The PDK used here is ASAP7 with modified .lib files: the timing, capacitance and power values were changed, while the .lef, .gds and wire RC files are unchanged. All results below are for the modified .lib, and differ from what the original PDK gives.

File: src/rtl/coproc_pkg.sv
// Shared definitions for the co-processor sequencer: state encodings,
// display source constants, default algorithm code width and the
// timeout counter width.
package coproc_pkg;

  localparam int ALG_W = 2;
  localparam int CNT_W = 20;

  typedef enum logic [2:0] {
    ST_IDLE       = 3'd0,
    ST_START      = 3'd1,
    ST_PROC       = 3'd2,
    ST_WAIT_FRAME = 3'd3,
    ST_SHOW       = 3'd4,
    ST_FAULT      = 3'd5
  } state_t;

  localparam logic DISPLAY_ROM = 1'b0;
  localparam logic DISPLAY_RAM = 1'b1;

endpackage

File: src/rtl/coproc_sequencer_sync_edge.sv
// sync_edge: two-flop synchronizer for an asynchronous idle-high input,
// followed by a falling-edge detector producing a one-cycle pulse.
// Ports:
//   clk   - system clock
//   rst_n - asynchronous active-low reset (all sync/edge flops go to 1)
//   din   - asynchronous input, idle high
//   fall  - one-cycle pulse on a synchronized 1->0 transition
module sync_edge (
  input  logic clk,
  input  logic rst_n,
  input  logic din,
  output logic fall
);

  logic sync1_q, sync2_q, prev_q;
  logic valid1_q, valid2_q;
  logic armed_q;

  always_ff @(posedge clk or negedge rst_n) begin
    if (!rst_n) begin
      sync1_q  <= 1'b1;
      sync2_q  <= 1'b1;
      prev_q   <= 1'b1;
      valid1_q <= 1'b0;
      valid2_q <= 1'b0;
      armed_q  <= 1'b0;
    end else begin
      sync1_q  <= din;
      sync2_q  <= sync1_q;
      prev_q   <= sync2_q;
      valid1_q <= 1'b1;
      valid2_q <= valid1_q;
      // Only a genuinely sampled high arms the detector, so an input held
      // low through reset cannot fire a pulse once reset is released.
      if (valid2_q && sync2_q)
        armed_q <= 1'b1;
    end
  end

  assign fall = armed_q & prev_q & ~sync2_q;

endmodule

File: src/rtl/coproc_sequencer.sv
// coproc_sequencer: sequences one image-processing job per RUN press:
// start pulse, processing with timeout, wait for a frame boundary, then
// show the result. The display source only switches on frame boundaries.
//
// state      | meaning
// IDLE  (0)  | waiting for the first RUN press
// START (1)  | one-cycle PROC_START, timeout counter cleared
// PROC  (2)  | processor running, WREN high, timeout counting
// WAIT_FRAME | job done, waiting for a VGA frame boundary
// SHOW  (4)  | result on display, RUN restarts
// FAULT (5)  | processor timed out, TIMEOUT high, RUN restarts
//
// Ports:
//   CLK, RESET (async active-low)
//   RUN (async pushbutton, active-low), VGA_VS (async, active-low)
//   ALGORITHM / PROC_ALGORITHM  - algorithm code in / latched at start
//   PROC_DONE / PROC_START      - processor handshake
//   WREN, ZOOM_REQUESTED, DISPLAY_SEL, BUSY, TIMEOUT, STATE - status/control
module coproc_sequencer
  import coproc_pkg::*;
#(
  parameter int TIMEOUT_CYCLES = 1000000,
  parameter int ALG_W          = coproc_pkg::ALG_W
) (
  input  logic             CLK,
  input  logic             RESET,
  input  logic             RUN,
  input  logic             VGA_VS,
  input  logic [ALG_W-1:0] ALGORITHM,
  input  logic             PROC_DONE,
  output logic             PROC_START,
  output logic [ALG_W-1:0] PROC_ALGORITHM,
  output logic             WREN,
  output logic             ZOOM_REQUESTED,
  output logic             DISPLAY_SEL,
  output logic             BUSY,
  output logic             TIMEOUT,
  output logic [2:0]       STATE
);

  localparam logic [CNT_W-1:0] CNT_TC  = CNT_W'(TIMEOUT_CYCLES - 1);
  localparam logic [CNT_W-1:0] CNT_MAX = '1;

  state_t           state_q, state_d;
  logic [CNT_W-1:0] cnt_q;
  logic [ALG_W-1:0] alg_q;
  logic             timeout_q;
  logic             disp_q;
  logic             capture;
  logic             run_edge, frame_edge;

  sync_edge u_run_sync (
    .clk   (CLK),
    .rst_n (RESET),
    .din   (RUN),
    .fall  (run_edge)
  );

  sync_edge u_vs_sync (
    .clk   (CLK),
    .rst_n (RESET),
    .din   (VGA_VS),
    .fall  (frame_edge)
  );

  always_ff @(posedge CLK or negedge RESET) begin
    if (!RESET) begin
      state_q   <= ST_IDLE;
      cnt_q     <= '0;
      alg_q     <= '0;
      timeout_q <= 1'b0;
      disp_q    <= DISPLAY_ROM;
    end else begin
      state_q <= state_d;

      if (state_q == ST_START)
        cnt_q <= '0;
      else if (state_q == ST_PROC && cnt_q != CNT_MAX)
        cnt_q <= cnt_q + CNT_W'(1);

      if (capture)
        alg_q <= ALGORITHM;

      if (state_q == ST_PROC && state_d == ST_FAULT)
        timeout_q <= 1'b1;
      else if (state_q == ST_FAULT && capture)
        timeout_q <= 1'b0;

      // Switch source only at a frame boundary to avoid tearing.
      if (frame_edge)
        disp_q <= (state_q == ST_WAIT_FRAME || state_q == ST_SHOW) ? DISPLAY_RAM
                                                                   : DISPLAY_ROM;
    end
  end

  always_comb begin
    state_d        = state_q;
    capture        = 1'b0;
    PROC_START     = 1'b0;
    WREN           = 1'b0;
    ZOOM_REQUESTED = 1'b0;
    BUSY           = 1'b0;
    case (state_q)
      ST_IDLE, ST_SHOW, ST_FAULT: begin
        if (run_edge) begin
          state_d = ST_START;
          capture = 1'b1;
        end
      end
      ST_START: begin
        PROC_START     = 1'b1;
        ZOOM_REQUESTED = 1'b1;
        BUSY           = 1'b1;
        state_d        = ST_PROC;
      end
      ST_PROC: begin
        WREN           = 1'b1;
        ZOOM_REQUESTED = 1'b1;
        BUSY           = 1'b1;
        // Completion takes priority over a coincident terminal count.
        if (PROC_DONE)
          state_d = ST_WAIT_FRAME;
        else if (cnt_q == CNT_TC)
          state_d = ST_FAULT;
      end
      ST_WAIT_FRAME: begin
        ZOOM_REQUESTED = 1'b1;
        if (frame_edge)
          state_d = ST_SHOW;
      end
      default: state_d = ST_IDLE;
    endcase
  end

  assign PROC_ALGORITHM = alg_q;
  assign TIMEOUT        = timeout_q;
  assign DISPLAY_SEL    = disp_q;
  assign STATE          = state_q;

endmodule

File: config.mk
export PLATFORM = asap7
export DESIGN_NAME = coproc_sequencer
export DESIGN_NICKNAME = d
export VERILOG_FILES = /design/src/rtl/coproc_pkg.sv /design/src/rtl/coproc_sequencer_sync_edge.sv /design/src/rtl/coproc_sequencer.sv
export SDC_FILE = /design/constraint.sdc
export NUM_CORES = 1
export LEC_CHECK = 0
export BUFFER_PORTS_ARGS = -buffer_cell BUFx4_ASAP7_75t_R
export CAP_MARGIN = 10
export CORE_MARGIN = 1
export CORE_UTILIZATION = 54
export CORNER = WC
export CTS_CLUSTER_SIZE = 16
export DETAILED_ROUTE_END_ITERATION = 6
export PLACE_DENSITY = 0.78
export SLEW_MARGIN = 20
export SYNTH_ARGS = -nofsm -noshare
export SYNTH_HDL_FRONTEND = slang
export SYNTH_SLANG_ARGS = --single-unit
export WC_NLDM_LIB_FILES = /design/modified/asap7sc7p5t_AO_RVT_SS_nldm_211120.lib /design/modified/asap7sc7p5t_INVBUF_RVT_SS_nldm_220122.lib /design/modified/asap7sc7p5t_OA_RVT_SS_nldm_211120.lib /design/modified/asap7sc7p5t_SIMPLE_RVT_SS_nldm_211120.lib /design/modified/asap7sc7p5t_SEQ_RVT_SS_nldm_220123.lib
File: constraint.sdc
# times in ps, capacitances in fF
create_clock -name CLK -period 405 [get_ports CLK]
set_input_delay 20.25 -clock CLK [delete_from_list [all_inputs] [get_ports CLK]]
set_output_delay 20.25 -clock CLK [all_outputs]
set_load 2 [all_outputs]
File: asap7_excerpts/config.mk
# From asap7/config.mk (excerpt)
# The design's config.mk overrides what is set with ?=.
export DONT_USE_CELLS          = *x1p*_ASAP7* *xp*_ASAP7*
export DONT_USE_CELLS          += SDF* ICG*
export PLACE_DENSITY ?= 0.60
export MIN_ROUTING_LAYER       ?= M2
export MIN_CLK_ROUTING_LAYER   ?= M4
export MAX_ROUTING_LAYER       ?= M7
File: asap7_excerpts/tech.lef
# From asap7/lef/asap7_tech_1x_201209.lef (excerpt)
LAYER M1
  TYPE ROUTING ;
  DIRECTION VERTICAL ;
  PITCH 0.036 ;
  WIDTH 0.018 ;
END M1
LAYER M2
  TYPE ROUTING ;
  DIRECTION HORIZONTAL ;
  WIDTH 0.018 ;
  PITCH 0.045 0.036 ;
END M2
LAYER M3
  TYPE ROUTING ;
  DIRECTION VERTICAL ;
  PITCH 0.036 ;
  WIDTH 0.018 ;
END M3
LAYER M4
  TYPE ROUTING ;
  DIRECTION HORIZONTAL ;
  PITCH 0.048 ;
  WIDTH 0.024 ;
END M4
LAYER M5
  TYPE ROUTING ;
  DIRECTION VERTICAL ;
  PITCH 0.048 ;
  WIDTH 0.024 ;
END M5
LAYER M6
  TYPE ROUTING ;
  DIRECTION HORIZONTAL ;
  PITCH 0.064 ;
  WIDTH 0.032 ;
END M6
LAYER M7
  TYPE ROUTING ;
  DIRECTION VERTICAL ;
  PITCH 0.064 ;
  WIDTH 0.032 ;
  TYPE ROUTING ;
  DIRECTION VERTICAL ;
END M7
# From asap7/lef/asap7sc7p5t_28_R_1x_220121a.lef (excerpt)
SITE asap7sc7p5t
  CLASS CORE ;
  SIZE 0.054 BY 0.270 ;
END asap7sc7p5t
File: asap7_excerpts/setRC.tcl
# From asap7/setRC.tcl (excerpt)
# Resistance in kohm and capacitance in fF, per um of wire. Final timing uses extracted values instead.
set_layer_rc -layer M2 -resistance 4.62311E-02 -capacitance 1.84542E-01
set_layer_rc -layer M3 -resistance 3.63251E-02 -capacitance 1.53955E-01
set_layer_rc -layer M4 -resistance 2.03083E-02 -capacitance 1.89434E-01
set_layer_rc -layer M5 -resistance 1.93005E-02 -capacitance 1.71593E-01
set_layer_rc -layer M6 -resistance 1.18619E-02 -capacitance 1.76146E-01
set_layer_rc -layer M7 -resistance 1.25311E-02 -capacitance 1.47030E-01
set_wire_rc -signal -resistance 3.23151E-02 -capacitance 1.73323E-01
set_wire_rc -clock -resistance 5.13971E-02 -capacitance 1.44549E-01
File: asap7_excerpts/modified/cells.lib
/* Modified .lib (not the original ASAP7 values) */
/* An excerpt, not the whole library; the values are the modified ones that the flow read. It holds,
   for a selection of cell families, the type with the most instances after synthesis (run 1). Some
   cells of the worst setup path after layout (run 1) are included. Some of that path's arcs have
   their delay table, with only the index points near the path's slews and loads. The other tables
   are samples, cut to their first index points. Units and nominal conditions, the same in each
   file, are given once. Other cells, attributes and tables are omitted. */
/* /design/modified/asap7sc7p5t_AO_RVT_SS_nldm_211120.lib (modified) */
library (asap7sc7p5t_AO_RVT_SS_nldm_211120) {
  delay_model : table_lookup;
  capacitive_load_unit (1,ff);
  leakage_power_unit : "1pW";
  time_unit : "1ps";
  voltage_unit : "1V";
  nom_voltage : 0.63;
  lu_table_template (delay_template_7x7_x1) {
    variable_1 : input_net_transition;
    variable_2 : total_output_net_capacitance;
  }
  cell (AO21x1_ASAP7_75t_R) {
    area : 0.08748;
    leakage_power () {
      value : 4100.61;
    }
    pin (Y) {
      direction : output;
      function : "(A1 * A2) + (B)";
    }
    pin (A1) {
      direction : input;
      capacitance : 0.432185;
      rise_capacitance : 0.432185;
      fall_capacitance : 0.42593;
    }
    pin (A2) {
      direction : input;
      capacitance : 0.443732;
      rise_capacitance : 0.443532;
      fall_capacitance : 0.443732;
    }
    pin (B) {
      direction : input;
      capacitance : 0.444478;
      rise_capacitance : 0.441286;
      fall_capacitance : 0.444478;
    }
  }
  cell (AOI21x1_ASAP7_75t_R) {
    area : 0.11664;
    pin (Y) {
      direction : output;
      function : "(!A1 * !B) + (!A2 * !B)";
      timing () {
        related_pin : "A2";
        timing_sense : negative_unate;
        timing_type : combinational;
        cell_rise (delay_template_7x7_x1) {
          index_1 ("10, 20, 40");
          index_2 ("0.36, 0.72, 1.44");
          values ( \
            "11.8214, 13.8161, 17.7457", \
            "13.9604, 15.9988, 19.9273", \
            "16.9671, 19.4158, 23.9676" \
          );
        }
      }
    }
    pin (A1) {
      direction : input;
      capacitance : 0.864738;
      rise_capacitance : 0.85748;
      fall_capacitance : 0.864738;
    }
    pin (A2) {
      direction : input;
      capacitance : 0.743696;
      rise_capacitance : 0.743696;
      fall_capacitance : 0.741807;
    }
    pin (B) {
      direction : input;
      capacitance : 0.895734;
      rise_capacitance : 0.895734;
      fall_capacitance : 0.893962;
    }
  }
}
/* /design/modified/asap7sc7p5t_INVBUF_RVT_SS_nldm_220122.lib (modified) */
library (asap7sc7p5t_INVBUF_RVT_SS_nldm_211120) {
  lu_table_template (delay_template_7x7_x1) {
    variable_1 : input_net_transition;
    variable_2 : total_output_net_capacitance;
  }
  power_lut_template (power_template_7x7_x1) {
    variable_1 : input_transition_time;
    variable_2 : total_output_net_capacitance;
  }
  cell (BUFx2_ASAP7_75t_R) {
    area : 0.0729;
    leakage_power () {
      value : 4846.76;
    }
    pin (Y) {
      direction : output;
      function : "A";
      timing () {
        related_pin : "A";
        timing_sense : positive_unate;
        timing_type : combinational;
        cell_fall (delay_template_7x7_x1) {
          index_1 ("20, 40, 80, 160");
          index_2 ("2.88, 5.76, 11.52");
          values ( \
            "32.7181, 39.5913, 52.208", \
            "38.8416, 45.6874, 58.1733", \
            "48.7644, 55.8737, 68.559", \
            "61.8499, 69.3319, 82.3438" \
          );
        }
      }
    }
    pin (A) {
      direction : input;
      capacitance : 0.602735;
      rise_capacitance : 0.602735;
      fall_capacitance : 0.602586;
    }
  }
  cell (INVx1_ASAP7_75t_R) {
    area : 0.04374;
    leakage_power () {
      value : 1124.38;
    }
    pin (Y) {
      direction : output;
      function : "!A";
      timing () {
        related_pin : "A";
        timing_sense : negative_unate;
        timing_type : combinational;
        cell_rise (delay_template_7x7_x1) {
          index_1 ("5, 10, 20");
          index_2 ("0.72, 1.44");
          values ( \
            "6.7565, 9.94384", \
            "7.95974, 11.1691", \
            "10.3428, 13.6196" \
          );
        }
      }
      internal_power () {
        related_pin : "A";
        rise_power (power_template_7x7_x1) {
          index_1 ("5, 10");
          index_2 ("0.72, 1.44, 2.88");
          values ( \
            "0.136147, 0.138249, 0.139743", \
            "0.132255, 0.135251, 0.137012" \
          );
        }
      }
    }
    pin (A) {
      direction : input;
      capacitance : 0.584554;
      rise_capacitance : 0.584554;
      fall_capacitance : 0.583893;
    }
  }
}
/* /design/modified/asap7sc7p5t_OA_RVT_SS_nldm_211120.lib (modified) */
library (asap7sc7p5t_OA_RVT_SS_nldm_211120) {
  lu_table_template (delay_template_7x7_x1) {
    variable_1 : input_net_transition;
    variable_2 : total_output_net_capacitance;
  }
  cell (OA21x2_ASAP7_75t_R) {
    area : 0.10206;
    leakage_power () {
      value : 4442.31;
    }
    pin (Y) {
      direction : output;
      function : "(A1 * B) + (A2 * B)";
      timing () {
        related_pin : "A2";
        timing_sense : positive_unate;
        timing_type : combinational;
        cell_rise (delay_template_7x7_x1) {
          index_1 ("20, 40");
          index_2 ("1.44, 2.88");
          values ( \
            "37.8668, 44.1872", \
            "44.8187, 51.1118" \
          );
        }
      }
    }
    pin (A1) {
      direction : input;
      capacitance : 0.559175;
      rise_capacitance : 0.554081;
      fall_capacitance : 0.559175;
    }
    pin (A2) {
      direction : input;
      capacitance : 0.591787;
      rise_capacitance : 0.591787;
      fall_capacitance : 0.590938;
    }
    pin (B) {
      direction : input;
      capacitance : 0.579453;
      rise_capacitance : 0.579453;
      fall_capacitance : 0.572846;
    }
  }
}
/* /design/modified/asap7sc7p5t_SIMPLE_RVT_SS_nldm_211120.lib (modified) */
library (asap7sc7p5t_SIMPLE_RVT_SS_nldm_211120) {
  lu_table_template (delay_template_7x7_x1) {
    variable_1 : input_net_transition;
    variable_2 : total_output_net_capacitance;
  }
  power_lut_template (power_template_7x7_x1) {
    variable_1 : input_transition_time;
    variable_2 : total_output_net_capacitance;
  }
  cell (AND3x1_ASAP7_75t_R) {
    area : 0.08748;
    leakage_power () {
      value : 3709.19;
    }
    pin (Y) {
      direction : output;
      function : "(A * B * C)";
      timing () {
        related_pin : "A";
        timing_sense : positive_unate;
        timing_type : combinational;
        cell_rise (delay_template_7x7_x1) {
          index_1 ("5, 10, 20");
          index_2 ("0.72, 1.44");
          values ( \
            "21.6832, 25.6277", \
            "22.5017, 26.4229", \
            "24.3778, 28.3106" \
          );
        }
      }
    }
    pin (A) {
      direction : input;
      capacitance : 0.543181;
      rise_capacitance : 0.541576;
      fall_capacitance : 0.543181;
    }
    pin (B) {
      direction : input;
      capacitance : 0.506022;
      rise_capacitance : 0.506022;
      fall_capacitance : 0.496964;
    }
    pin (C) {
      direction : input;
      capacitance : 0.50524;
      rise_capacitance : 0.50524;
      fall_capacitance : 0.494432;
    }
  }
  cell (NAND2x1_ASAP7_75t_R) {
    area : 0.08748;
    leakage_power () {
      value : 1580.85;
    }
    pin (Y) {
      direction : output;
      function : "(!A) + (!B)";
      timing () {
        related_pin : "A";
        timing_sense : negative_unate;
        timing_type : combinational;
        cell_rise (delay_template_7x7_x1) {
          index_1 ("5, 10, 20");
          index_2 ("0.72, 1.44");
          values ( \
            "12.8318, 16.9005", \
            "14.2412, 18.345", \
            "17.2739, 21.3527" \
          );
        }
      }
    }
    pin (A) {
      direction : input;
      capacitance : 0.813911;
      rise_capacitance : 0.813911;
      fall_capacitance : 0.78533;
    }
    pin (B) {
      direction : input;
      capacitance : 0.813511;
      rise_capacitance : 0.81343;
      fall_capacitance : 0.813511;
    }
  }
  cell (NOR2x1_ASAP7_75t_R) {
    area : 0.08748;
    leakage_power () {
      value : 2407.5;
    }
    pin (Y) {
      direction : output;
      function : "(!A * !B)";
      timing () {
        related_pin : "A";
        timing_sense : negative_unate;
        timing_type : combinational;
        cell_rise (delay_template_7x7_x1) {
          index_1 ("5, 10");
          index_2 ("0.72, 1.44");
          values ( \
            "13.8053, 18.4089", \
            "15.421, 20.0588" \
          );
        }
      }
    }
    pin (A) {
      direction : input;
      capacitance : 0.874391;
      rise_capacitance : 0.849176;
      fall_capacitance : 0.874391;
    }
    pin (B) {
      direction : input;
      capacitance : 0.888758;
      rise_capacitance : 0.888758;
      fall_capacitance : 0.887156;
    }
  }
  cell (OR3x1_ASAP7_75t_R) {
    area : 0.08748;
    leakage_power () {
      value : 2151.11;
    }
    pin (Y) {
      direction : output;
      function : "(A) + (B) + (C)";
      timing () {
        related_pin : "A";
        timing_sense : positive_unate;
        timing_type : combinational;
        cell_fall (delay_template_7x7_x1) {
          index_1 ("10, 20, 40");
          index_2 ("2.88, 5.76");
          values ( \
            "40.5681, 51.8753", \
            "42.1736, 53.497", \
            "46.1993, 57.5201" \
          );
        }
      }
      internal_power () {
        related_pin : "C";
        rise_power (power_template_7x7_x1) {
          index_1 ("5, 10");
          index_2 ("0.72, 1.44, 2.88");
          values ( \
            "0.117335, 0.121543, 0.124863", \
            "0.114989, 0.119199, 0.122742" \
          );
        }
      }
    }
    pin (A) {
      direction : input;
      capacitance : 0.67549;
      rise_capacitance : 0.67549;
      fall_capacitance : 0.67458;
    }
    pin (B) {
      direction : input;
      capacitance : 0.628411;
      rise_capacitance : 0.6203;
      fall_capacitance : 0.628411;
    }
    pin (C) {
      direction : input;
      capacitance : 0.629052;
      rise_capacitance : 0.618063;
      fall_capacitance : 0.629052;
    }
  }
  cell (TIEHIx1_ASAP7_75t_R) {
    area : 0.04374;
    leakage_power () {
      value : 2.65202;
    }
    pin (H) {
      direction : output;
      function : "1";
    }
  }
  cell (XNOR2x2_ASAP7_75t_R) {
    area : 0.16038;
    leakage_power () {
      value : 8363.9;
    }
    pin (Y) {
      direction : output;
      function : "(A * B) + (!A * !B)";
      timing () {
        related_pin : "A";
        timing_sense : positive_unate;
        timing_type : combinational;
        when : "B";
        cell_rise (delay_template_7x7_x1) {
          index_1 ("5, 10, 20");
          index_2 ("1.44, 2.88");
          values ( \
            "25.4585, 30.1568", \
            "26.515, 31.215", \
            "28.5974, 33.2888" \
          );
        }
      }
    }
    pin (A) {
      direction : input;
      capacitance : 0.84806;
      rise_capacitance : 0.847294;
      fall_capacitance : 0.84806;
    }
    pin (B) {
      direction : input;
      capacitance : 0.807264;
      rise_capacitance : 0.807264;
      fall_capacitance : 0.727229;
    }
  }
}
/* /design/modified/asap7sc7p5t_SEQ_RVT_SS_nldm_220123.lib (modified) */
library (asap7sc7p5t_SEQ_RVT_SS_nldm_220123) {
  lu_table_template (delay_template_7x7) {
    variable_1 : input_net_transition;
    variable_2 : total_output_net_capacitance;
  }
  power_lut_template (passive_power_template_7x1) {
    variable_1 : input_transition_time;
  }
  cell (DFFASRHQNx1_ASAP7_75t_R) {
    area : 0.37908;
    leakage_power () {
      value : 5486.01;
    }
    pin (QN) {
      direction : output;
      function : "IQN";
      timing () {
        related_pin : "CLK";
        timing_sense : non_unate;
        timing_type : rising_edge;
        cell_fall (delay_template_7x7) {
          index_1 ("40, 80, 160");
          index_2 ("1.44, 2.88, 5.76");
          values ( \
            "110.305, 125.655, 147.828", \
            "122.241, 137.592, 159.788", \
            "139.159, 154.505, 176.704" \
          );
        }
      }
    }
    pin (CLK) {
      direction : input;
      capacitance : 0.342846;
      rise_capacitance : 0.342846;
      fall_capacitance : 0.342383;
      internal_power () {
        when : "(!D * !RESETN * !SETN * !QN)";
        rise_power (passive_power_template_7x1) {
          index_1 ("5, 10");
          values ( \
            "0.222881, 0.221231" \
          );
        }
      }
    }
    pin (D) {
      direction : input;
      capacitance : 0.416971;
      rise_capacitance : 0.416971;
      fall_capacitance : 0.412137;
    }
    pin (RESETN) {
      direction : input;
      capacitance : 0.55618;
      rise_capacitance : 0.55618;
      fall_capacitance : 0.553842;
    }
    pin (SETN) {
      direction : input;
      capacitance : 0.810864;
      rise_capacitance : 0.810864;
      fall_capacitance : 0.810461;
    }
    ff (IQN,IQNN) {
      clear : "!SETN";
      clocked_on : "CLK";
      next_state : "!D";
      preset : "!RESETN";
    }
  }
}
The following results are with the modified .lib, not the original.
-- After elaboration in Yosys (flattened, before gate mapping)
Index checks and enable logic that the tools add are counted.
- output and inout bits: 11
- register bits: 37
- word-level logic and storage cells: 58
- bits of input ports: 7
- add/subtract/negate cells: 1
- muxes and demuxes: 16
- bitwise gates (word level): 6
- reductions and logical operators: 12
- equality and inequality tests: 8
- operators by type and width (cell ; number):
    2-to-1 mux 20 bit ; 2
    adder 20 x 1 -> 20 bit (second input constant) ; 1
    equality test 20 bit (second input constant) ; 1
    != test 20 bit (second input constant) ; 1
    2-to-1 mux 3 bit ; 4
    one-hot mux 3 bit (4 select lines) ; 1
    equality test 3 bit (second input constant) ; 3
    2-to-1 mux 1 bit ; 9
    equality test 3 x 2 -> 1 bit (second input constant) ; 2
    OR reduction 3 bit ; 2
    logical AND 1 bit ; 5
    AND 1 bit ; 4
    nonzero test 2 bit ; 2
    equality test 3 x 1 -> 1 bit (second input constant) ; 1
    zero test 3 bit ; 1
    inverter 1 bit ; 2
    OR reduction 2 bit ; 1
    logical OR 1 bit ; 1

-- Longest topological paths before layout
Gate-level depths: netlist (run 1).
- depth after elaboration: 7
- gate-level depth with buffers: 8
- mapped depth without buffers: 6

-- Hierarchy
From an unflattened synthesis (run 1), not the netlist that was laid out.
- cells, all modules: 199
- area total of the unflattened synthesis: 30.574 sq um
- modules (own cells, without submodules) (module ; area an instance (sq um) ; cells each ; seq. area each (sq um) ; instances):
    coproc_sequencer ; 24.771 ; 175 ; 10.235 ; 1
    sync_edge ; 2.901 ; 12 ; 2.274 ; 2

-- Worst setup path before layout (run 1)
OpenSTA, ideal clock, no wires.
- path type: register to register
- start point: reg cnt_q[0]
- end point: reg cnt_q[14]
- data arrival time: 374.6 ps
- setup slack: -4.8 ps
- library setup time: 35.2 ps
- cell stages (with the launch flop): 8
- cell sequence: DFFASRHQNx1 OR5x1 OR4x1 BUFx3 OR3x1 NAND2x1 AO32x1 BUFx2
- word-level cells in the longest chain between the ends: 3
- elaborated cells on any way between the ends: 6
- those cells by class: 1 x add/sub; 1 x eq/ne; 2 x mux; 2 x reduce/logical
- RTL lines (item ; RTL line ; text):
    from (decl) ; coproc_sequencer.sv:45 ; logic [CNT_W-1:0] cnt_q;
    from (signal assigned) ; coproc_sequencer.sv:79 ; cnt_q <= cnt_q + CNT_W'(1);
    adder 20 x 1 -> 20 bit / != test 20 bit (equally long branches) ; coproc_sequencer.sv:79, coproc_sequencer.sv:78 ;
    2-to-1 mux 20 bit / logical AND 1 bit (equally long branches) ; coproc_sequencer.sv:78 ; else if (state_q == ST_PROC && cnt_q != CNT_MAX)
    2-to-1 mux 20 bit / nonzero test 2 bit (equally long branches) ; n/a ;
Parallel ways exist; a longest one is shown, timed or not. The select of a mux whose other input is x is not followed.
A chain may end at the register's enable or synchronous reset.

-- Worst setup path after layout (run 1)
- start point: reg cnt_q[8]
- end point: reg cnt_q[6]
- word-level cells in the longest chain between the ends: 3
- RTL lines (item ; RTL line):
    != test 20 bit ; coproc_sequencer.sv:78
    logical AND 1 bit ; coproc_sequencer.sv:78
    nonzero test 2 bit (no source line) ; n/a
Every way passes these cells.

-- The excerpt's cells in the synthesized netlist (run 1)
- cells by type (cell type ; number ; area (sq um)):
    DFFASRHQNx1 ; 37 ; 14.026
    INVx1 ; 27 ; 1.181
    OR3x1 ; 20 ; 1.750
    NAND2x1 ; 12 ; 1.050
    OA21x2 ; 11 ; 1.123
    AND3x1 ; 11 ; 0.962
    BUFx2 ; 8 ; 0.583
    AO21x1 ; 7 ; 0.612
    NOR2x1 ; 7 ; 0.612
    AOI21x1 ; 4 ; 0.467
    XNOR2x2 ; 1 ; 0.160
    TIEHIx1 ; 1 ; 0.044
    types not in the excerpt (18) ; 59 ; 6.707
    all cells ; 205 ; 29.277

-- Worst setup path after layout (run 1), arc by arc
With extracted wires. A load is pins plus wire; the timer also models wire resistance, so a delay can differ from the table's value at that load.
- path type: register to register
- launch clock arrival: 66.6 ps
- arc by arc (cell type ; timing arc ; transitions ; input wire delay (ps) ; slew at the input (ps) ; fanout ; output load (fF) ; cell delay (ps) ; output arrival (ps)):
    DFFASRHQNx1 ; CLK to QN ; rise to fall ; 0.0 ; 41.4 ; 3 ; 2.91 ; 126.0 ; 192.7
    OR3x1 ; B to Y ; fall to fall ; 0.5 ; 65.8 ; 3 ; 2.49 ; 48.9 ; 242.1
    OR4x1 ; C to Y ; fall to fall ; 0.3 ; 27.8 ; 2 ; 2.08 ; 51.7 ; 294.1
    OR3x1 ; A to Y ; fall to fall ; 0.1 ; 27.8 ; 6 ; 4.49 ; 49.8 ; 344.0
    BUFx2 ; A to Y ; fall to fall ; 0.1 ; 42.5 ; 4 ; 3.20 ; 40.1 ; 384.2
    AOI21x1 ; A2 to Y ; fall to rise ; 0.4 ; 21.1 ; 1 ; 0.73 ; 16.3 ; 400.8
    OA21x2 ; A2 to Y ; rise to rise ; 0.1 ; 22.4 ; 1 ; 0.55 ; 34.8 ; 435.6
- data arrival time: 435.7 ps
- data required time: 443.1 ps
- setup slack: 7.5 ps

The following results are with the modified .lib, not the original.
==> results.yml, run 1 <==
outcome:
  status: "completed"
min_path:
  hold_depth: 3
  hold_path_class: "input pin to register"
  hold_end: "PROC_ALGORITHM[1]"
  hold_start: "ALGORITHM[1]"
critical_path:
  arrival_ps: 436
  reg2reg_depth: 6
  crit_fanout: 6
  reg2reg_to: "cnt_q[6]"
  r2r_slack_ps: 7
  path_class: "register to register"
  reg2reg_from: "cnt_q[8]"
  start_kind: "register"
  crit_required_ps: 443
  cp-end-kind: "register"
sta:
  max_freq_mhz: 2520
  rsz0062_at_grt: "true"
  hold_viol: 0
  relSlewSlack_pct: 42.6
  finalMaxSlewViolations: 0
  fin_crit_ps: 398
  setup_violations: 0
  tightest_slew_ps: 184
  fin_setup_tns_ps: 0
  skew_ps: 5.94
  min_period_over_period_pct: 98.2
clock_tree:
  clkTransAtPathRegs_ps: 41
  cts_root_buf: "BUFx2"
  insertion_delay_ps: 67
  cts_made_buffers: 5
  cts_max_level: 2
  clock_sinks: 37
  tritoncts: "built"
  ctsLongestPathBuffers: 2
global_routing:
  grt_pass1_wl_um: 842
  grt_max_degree: 38
  globalRouteOverflowTotal: 0
  grt_usage_pct: 7.53
  grt_pass1_vias: 1903
yosys:
  synth_cell_types: 30
  synthFlopType: "DFFASRHQNx1"
  async_reset_ff_share_pct: 100
  yosys-top-cells-area: "DFFASRHQNx1, OR3x1, INVx1"
  synth_top_area_share_pct: 47.9
  ys_ff_latch: 37
  synth_cells: 205
  netlist_area_um2: 29.3
  yosysTopAreaCell: "DFFASRHQNx1"
  yosysWarnings: 1
  seq_area_frac_synth_pct: 47.9
  syn_area_per_cell_um2: 0.143
die:
  chipHeight_um: 9.36
  fp.coreArea_um2: 51.2
  die_x_um: 9.36
  initial_core_util_pct: 57.2
  io_pins: 18
  die_area_um2: 87.7
  rows: 26
power:
  switchingPower_mw: 0.109
  pwr-share-comb_pct: 52.1
  cellLeakagePower_nw: 759
  swShare_pct: 33.8
  p_seq_share_pct: 27.0
  power_frac_clock_pct: 20.9
  ir_drop_v: 0.00219
  internal_power_mw: 0.214
  power.density_mw_per_mm2: 8750
route:
  wirelength_um: 520
  viasPerCell: 6.34
  drt-pass1-iter-count: 2
  drtIter0Drc: 16
  wire_per_inst_um: 1.51
  antenna_left: 0
  drc_errors: 0
  vias: 2188
final_layout:
  fillers: 288
  ff_latch_area_um2: 14.0
  syn2layout_area_growth_pct: 26.4
  fin_area_um2: 37.0
  multi_input_area_um2: 13.0
  nets: 299
  drive_gt1_share_pct: 32.8
  antenna_cells: 0
flow_run:
  maxCapViolCount: 0
placement:
  dpl-instance-area_um2: 35.0
  port_buffers: 17
  hpwl_um: 374
  gp_congestion: 0.555
repair_timing:
action,4_1_cts,5_1_grt
gates resized for setup,0,2
hold buffers,11,0
endpoints found under the hold margin,42,0
endpoints found under the setup margin,0,3
setup buffers,0,3
worst max-delay path by stage:
stage	from	slack, ps	end
6_report	cnt_q[8]	7	cnt_q[6]
5_1_grt	cnt_q[0]	-0.2	cnt_q[12]
4_1_cts	cnt_q[2]	3	STATE[2]
3_5_place_dp	cnt_q[2]	8	STATE[2]
3_3_place_gp	cnt_q[2]	12	STATE[2]
2_1_floorplan	cnt_q[0]	-5	cnt_q[14]
Yosys cell counts (2+ instances only):
| master | n |
|---|---|
| AND2x2 | 9 |
| AND3x1 | 11 |
| AND4x1 | 2 |
| AO21x1 | 7 |
| AO221x1 | 4 |
| AOI211x1 | 2 |
| AOI21x1 | 4 |
| BUFx2 | 8 |
| BUFx3 | 3 |
| DFFASRHQNx1 | 37 |
| INVx1 | 27 |
| INVx2 | 2 |
| NAND2x1 | 12 |
| NOR2x1 | 7 |
| NOR3x1 | 2 |
| OA211x2 | 4 |
| OA21x2 | 11 |
| OAI21x1 | 7 |
| OR2x2 | 4 |
| OR3x1 | 20 |
| OR4x1 | 9 |
| OR5x1 | 5 |
power by group through the flow:
| stage | clock network (mW) | registers [mW] | logic (mW) |
|---|---|---|---|
| 2_1_floorplan | 0 | 0.0903 | 0.113 |
| 4_1_cts | 0.0681 | 0.0877 | 0.165 |
| 5_1_grt | 0.0711 | 0.0881 | 0.176 |
| 6_report | 0.0678 | 0.0873 | 0.169 |
| 3_3_place_gp | 0 | 0.0894 | 0.163 |
| 3_5_place_dp | 0 | 0.0896 | 0.163 |
per-stage QoR:
stage	hold slack, ps	util (%)	setup WS (ps)	power [mW]	instances
finish	11.8	72.3	7.45	0.324	345
global route	6.33	72.3	-0.228	0.335	345
CTS	10.7	71.8	2.73	0.321	342
detailed placement	32.5	68.3	8.23	0.253	323
global placement	32.5	68.3	12.5	0.252	323
floorplan	-26.0	-	-4.81	0.204	242
cell type report:
class / instances / area share, %
tie: 38 / 4.49
inverter: 29 / 3.51
tap: 52 / 4.10
multi-input combinational: 126 / 35.1
sequential: 37 / 37.9
clock buffer: 8 / 2.56
timing repair buffer: 55 / 12.4
cell families (layout without fill, tap and decap cells):
family | after synthesis | in the layout | synth area share, %
flops | 37 | 37 | 47.9
xor+xnor | 1 | 1 | 0.548
compound gates | 43 | 43 | 17.3
other cells | 1 | 38 | 0.149
buf+inv | 41 | 92 | 7.82
simple gates | 82 | 82 | 26.3
registers in the layout (all words and copies together) (netlist names):
name                flops
u_vs_sync.armed_q       1
u_run_sync.sync1_q      1
PROC_ALGORITHM          2
u_vs_sync.sync1_q       1
TIMEOUT                 1
cnt_q                  20
u_run_sync.armed_q      1
u_run_sync.sync2_q      1
DISPLAY_SEL             1
u_run_sync.prev_q       1
u_vs_sync.sync2_q       1
u_vs_sync.valid2_q      1
STATE                   3
u_vs_sync.prev_q        1
u_vs_sync.valid1_q      1
layout by cell type (no fill, tap or decap), drive strengths merged, types with 2 or more instances in the layout:
master and n:
NOR2 7, AOI211 2, OAI21 7, OR2 4
AOI21 4, AO21 7, NOR3 2, BUF 63
AND4 2, AND2 9, INV 29, AO221 4
OR4 9, OA211 4, NAND2 12, DFFASRHQN 37
OR3 20, TIEHI 38, OR5 5, AND3 11
OA21 11
critical path, stage by stage, from the launching register on:
cell         delay [ps]
DFFASRHQNx1         126
OR3x1                49
OR4x1                52
OR3x1                50
BUFx2                40
AOI21x1              16
OA21x2               35
routing by layer:
metal | global-route usage [%] | wire [um] | vias up
M1 | - | - | 841
M2 | 18.0 | 200 | 1199
M3 | 14.5 | 259 | 129
M4 | 2.11 | 45 | 19
M5 | 2.35 | 14 | 0
M6 | 0 | 0 | 0
M7 | 0 | 0 | -
(Power assumes the default switching activity.)
==> run 2, diff against run 1 <==
--- a/config.mk
+++ b/config.mk
@@ -8,11 +8,11 @@
 export BUFFER_PORTS_ARGS = -buffer_cell BUFx4_ASAP7_75t_R
 export CAP_MARGIN = 10
 export CORE_MARGIN = 1
-export CORE_UTILIZATION = 54
+export CORE_UTILIZATION = 55
 export CORNER = WC
 export CTS_CLUSTER_SIZE = 16
 export DETAILED_ROUTE_END_ITERATION = 6
-export PLACE_DENSITY = 0.78
+export PLACE_DENSITY = 0.76
 export SLEW_MARGIN = 20
 export SYNTH_ARGS = -nofsm -noshare
 export SYNTH_HDL_FRONTEND = slang
==> constraint.sdc (replaced) <==
# times in ps, capacitances in fF
create_clock -name CLK -period 506 [get_ports CLK]
set_input_delay 25.3 -clock CLK [delete_from_list [all_inputs] [get_ports CLK]]
set_output_delay 25.3 -clock CLK [all_outputs]
set_load 2 [all_outputs]
The following results are with the modified .lib, not the original.
==> results.yml, run 2 (synthesis results as in run 1) <==
clock_tree:
  cts_setup_buffers: 0
  cts_hold_buf: 10
  tritoncts: "built"
  clock_sinks: 37
  clkTransAtPathRegs_ps: 41
  cts_root_buf: "BUFx2"
  ctsResizeCount: 0
  ctsLongestPathBuffers: 2
  cts_max_level: 2
  cts_made_buffers: 5
  insertion_delay_ps: 67
critical_path:
  path_class: "register to primary output"
  cp-end-kind: "primary output"
  start_kind: "register"
  crit_fanout: 10
  crit_required_ps: 481
  arrival_ps: 416
route:
  wl_m4_um: 54
  vias: 2060
  routedLengthm2_um: 191
  wirelength_um: 488
  drtIter0Drc: 64
  viasPerCell: 6.34
  drc_errors: 0
  wl_m3_um: 230
  antenna_left: 0
  wire_per_inst_um: 1.50
  drt-pass1-iter-count: 4
global_routing:
  grt_max_degree: 38
  grt_pass1_wl_um: 816
  globalRouteOverflowTotal: 0
  grt_usage_pct: 7.32
  grt_pass1_vias: 1783
sta:
  skew_ps: 6.36
  fin_crit_ps: 441
  relSlewSlack_pct: 43.9
  finalMaxSlewViolations: 0
  fin_setup_tns_ps: 0
  min_period_over_period_pct: 87.1
  rsz0062_at_grt: "false"
  max_freq_mhz: 2270
  hold_viol: 0
  setup_violations: 0
  tightest_slew_ps: 180
placement:
  hpwl_um: 357
  port_buffers: 17
  gp_congestion: 0.554
  place_inst: 307
die:
  io_pins: 18
  initial_core_util_pct: 57.6
  rows: 26
  die_x_um: 9.30
  die_area_um2: 86.4
  fp.coreArea_um2: 50.8
  chipHeight_um: 9.30
power:
  cellLeakagePower_nw: 668
  ir_drop_v: 0.00167
  power.density_mw_per_mm2: 6760
final_layout:
  syn2layout_area_growth_pct: 20.4
  fillers: 277
  largest_reg_flops: 20
  top_register: "cnt_q"
  nets: 279
  final_util_pct: 69.4
  final_common_cell: "TIEHIx1"
  final_cells: 325
  drive_gt1_share_pct: 27.5
  antenna_cells: 0
  final_cell_mix: "TIEHIx1, DFFASRHQNx1, INVx1"
min_path:
  hold_path_class: "input pin to register"
outcome:
  status: "completed"
flow_run:
  maxCapViolCount: 0
-- run 2: cell count changes in the layout (fill, tap and decap cells not counted) --
cell | previous run | this run
BUFx2 | 41 | 23
BUFx3 | 1 | 0
BUFx6f | 1 | 0
INVx3 | 0 | 1
BUFx10 | 2 | 0
NAND2x1 | 11 | 12
NAND2x2 | 1 | 0
BUFx8 | 1 | 2
-- run 2: worst max-delay path, stage by stage, from the launching register on --
cell and delay (ps):
DFFASRHQNx1 153, INVx2 39, OR3x1 70, NAND2x1 43, BUFx4 42
-- run 2: layer usage --
metal,vias up,global-route usage (%),share of wire (%)
M7,-,0,0
M6,0,0,0
M5,0,2.20,2.5
M4,15,2.48,11
M3,114,13.4,47
M2,1130,18.0,39
M1,801,-,-
-- run 2: layout make-up --
cell class | instances | area, um2 | share of cell area [%]
clock buffers | 7 | 0.714 | 2.03
clock inverters | 1 | 0.0729 | 0.207
inverters | 29 | 1.30 | 3.68
multi-input cells | 126 | 12.9 | 36.6
flip-flops and latches | 37 | 14.0 | 39.8
well taps | 52 | 1.52 | 4.30
tie cells | 38 | 1.66 | 4.71
repair buffers | 35 | 3.05 | 8.64
-- run 2: final timing paths --
path,from,slack [ps],endpoint,cells past startpoint
worst max-delay path,STATE[1],65,BUSY,4
worst min-delay path,PROC_DONE,6,TIMEOUT,4
worst max register to register,cnt_q[0],76,cnt_q[18],6
worst min register to register,u_vs_sync.sync1_q,65,u_vs_sync.sync2_q,1
max in group asynchronous,RESET,387,u_vs_sync.prev_q,3
min in group asynchronous,RESET,21,u_vs_sync.valid1_q,3
-- run 2: per-stage QoR --
stage                     power, mW  area [um2]  setup WS, ps  hold WS (ps)
final                         0.238        35.3          65.2          6.44
after global routing          0.247        35.3          47.4          2.94
after CTS                     0.239        35.3          65.3          5.97
after detailed placement      0.194        33.7          77.9          37.6
after global placement        0.194        33.7          84.7          37.5
after floorplan               0.163        30.9          96.2         -21.0
-- run 2: power breakdown --
group | switching, mW | total, mW | internal [mW]
Sequential | 0.00867 | 0.0727 | 0.0640
Clock | 0.0198 | 0.0448 | 0.0250
Combinational | 0.0549 | 0.121 | 0.0652
Total | 0.0834 | 0.238 | 0.154
==> run 3, diff against run 2 <==
==> constraint.sdc (replaced) <==
# times in ps, capacitances in fF
create_clock -name CLK -period 430 [get_ports CLK]
set_input_delay 21.5 -clock CLK [delete_from_list [all_inputs] [get_ports CLK]]
set_output_delay 21.5 -clock CLK [all_outputs]
set_load 2 [all_outputs]
The following results are with the modified .lib, not the original.
==> results.yml, run 3 (synthesis results as in run 1) <==
final_layout:
  multi_input_area_um2: 12.9
  fillers: 275
  antenna_cells: 0
  largest_reg_flops: 20
  syn2layout_area_growth_pct: 23.6
  nets: 294
  ff_latch_area_um2: 14.0
  top_register: "cnt_q"
  drive_gt1_share_pct: 31.3
  final_cell_mix: "TIEHIx1, BUFx2, DFFASRHQNx1"
sta:
  tightest_slew_ps: 186
  finalMaxSlewViolations: 0
  fin_crit_ps: 420
  relSlewSlack_pct: 41.8
  setup_violations: 0
  max_freq_mhz: 2380
  min_period_over_period_pct: 97.6
  fin_setup_tns_ps: 0
  rsz0062_at_grt: "false"
  hold_viol: 0
  skew_ps: 9.12
power:
  cellLeakagePower_nw: 704
  power.density_mw_per_mm2: 7820
  power_mw: 0.283
  ir_drop_v: 0.00210
flow_run:
  maxCapViolCount: 0
route:
  vias: 2140
  routedLengthm2_um: 186
  viasPerCell: 6.29
  antenna_left: 0
  drt-pass1-iter-count: 3
  drtIter0Drc: 52
  wire_per_inst_um: 1.52
  wl_m4_um: 54
  wl_m3_um: 266
  drc_errors: 0
  wirelength_um: 516
clock_tree:
  clkTransAtPathRegs_ps: 47
  ctsLongestPathBuffers: 2
  tritoncts: "built"
  cts_max_level: 2
  clock_sinks: 37
  cts_root_buf: "BUFx2"
  insertion_delay_ps: 71
  cts_made_buffers: 5
critical_path:
  reg2reg_depth: 6
  reg2reg_to: "cnt_q[18]"
  r2r_slack_ps: 10
  start_kind: "register"
  crit_fanout: 11
  path_class: "register to register"
  reg2reg_from: "cnt_q[0]"
  cp-end-kind: "register"
  arrival_ps: 462
  crit_required_ps: 472
min_path:
  hold_path_class: "input pin to register"
  hold_start: "ALGORITHM[0]"
  hold_depth: 3
  hold_end: "PROC_ALGORITHM[0]"
die:
  rows: 26
  die_area_um2: 86.4
  fp.coreArea_um2: 50.8
  initial_core_util_pct: 57.6
  die_x_um: 9.30
  chipHeight_um: 9.30
  io_pins: 18
global_routing:
  globalRouteOverflowTotal: 0
  grt_usage_pct: 7.75
  grt_pass1_wl_um: 868
  grt_pass1_vias: 1955
  grt_max_degree: 38
outcome:
  status: "completed"
placement:
  port_buffers: 17
  gp_congestion: 0.553
  hpwl_um: 380
## run 3: repair_timing
item | CTS | global route
setup endpoints to repair | 0 | 2
hold buffers | 11 | 0
setup buffers | 0 | 2
gates resized for setup | 0 | 0
hold endpoints to repair | 42 | 0
## run 3: worst max-delay path by stage
stage	from	to	slack (ps)	cells after the start
floorplan	cnt_q[0]	cnt_q[14]	20	7
global placement	cnt_q[3]	cnt_q[18]	18	6
detailed placement	cnt_q[3]	cnt_q[18]	10	6
CTS	cnt_q[3]	cnt_q[18]	4	6
global route	STATE[1]	BUSY	2	4
finish	cnt_q[0]	cnt_q[18]	10	6
## run 3: routing by layer
metal  part of all wire (%)  GRT usage [%]
M7                        0              0
M4                       10           2.25
M2                       36           17.8
M3                       52           15.5
M5                      1.7           2.35
M6                        0              0
## run 3: worst max-delay path: stages (launching register included)
cell and delay [ps]:
DFFASRHQNx1 112, OR5x1 75, OR4x1 49, BUFx2 47, OR5x1 60, XNOR2x2 34, NOR2x1 13
## run 3: metrics by stage
stage	worst slack [ps]	instances	utilization, %	hold WS (ps)	cell area (um2)
2_1_floorplan	20.2	242	-	-24.8	30.9
4_1_cts	3.55	338	71.0	6.87	36.0
5_1_grt	2.35	340	71.2	1.83	36.2
3_3_place_gp	18.5	319	68.1	33.7	34.6
3_5_place_dp	10.3	319	68.1	33.8	34.6
6_report	10.4	340	71.2	9.43	36.2
## run 3: area by class of cell
class                   count  share of cell area [%]
clock inverters             3                   0.725
repair buffers             50                    11.4
clock buffers               5                    1.01
inverters                  29                    3.59
flip-flops and latches     37                    38.8
well taps                  52                    4.19
multi-input cells         126                    35.7
tie cells                  38                    4.59
## run 3: report_power, final
part | total, mW | switching (mW) | internal, mW
clock network | 0.0431 | 0.0266 | 0.0165
registers | 0.0831 | 0.00779 | 0.0752
logic | 0.157 | 0.0708 | 0.0855
total | 0.283 | 0.105 | 0.177
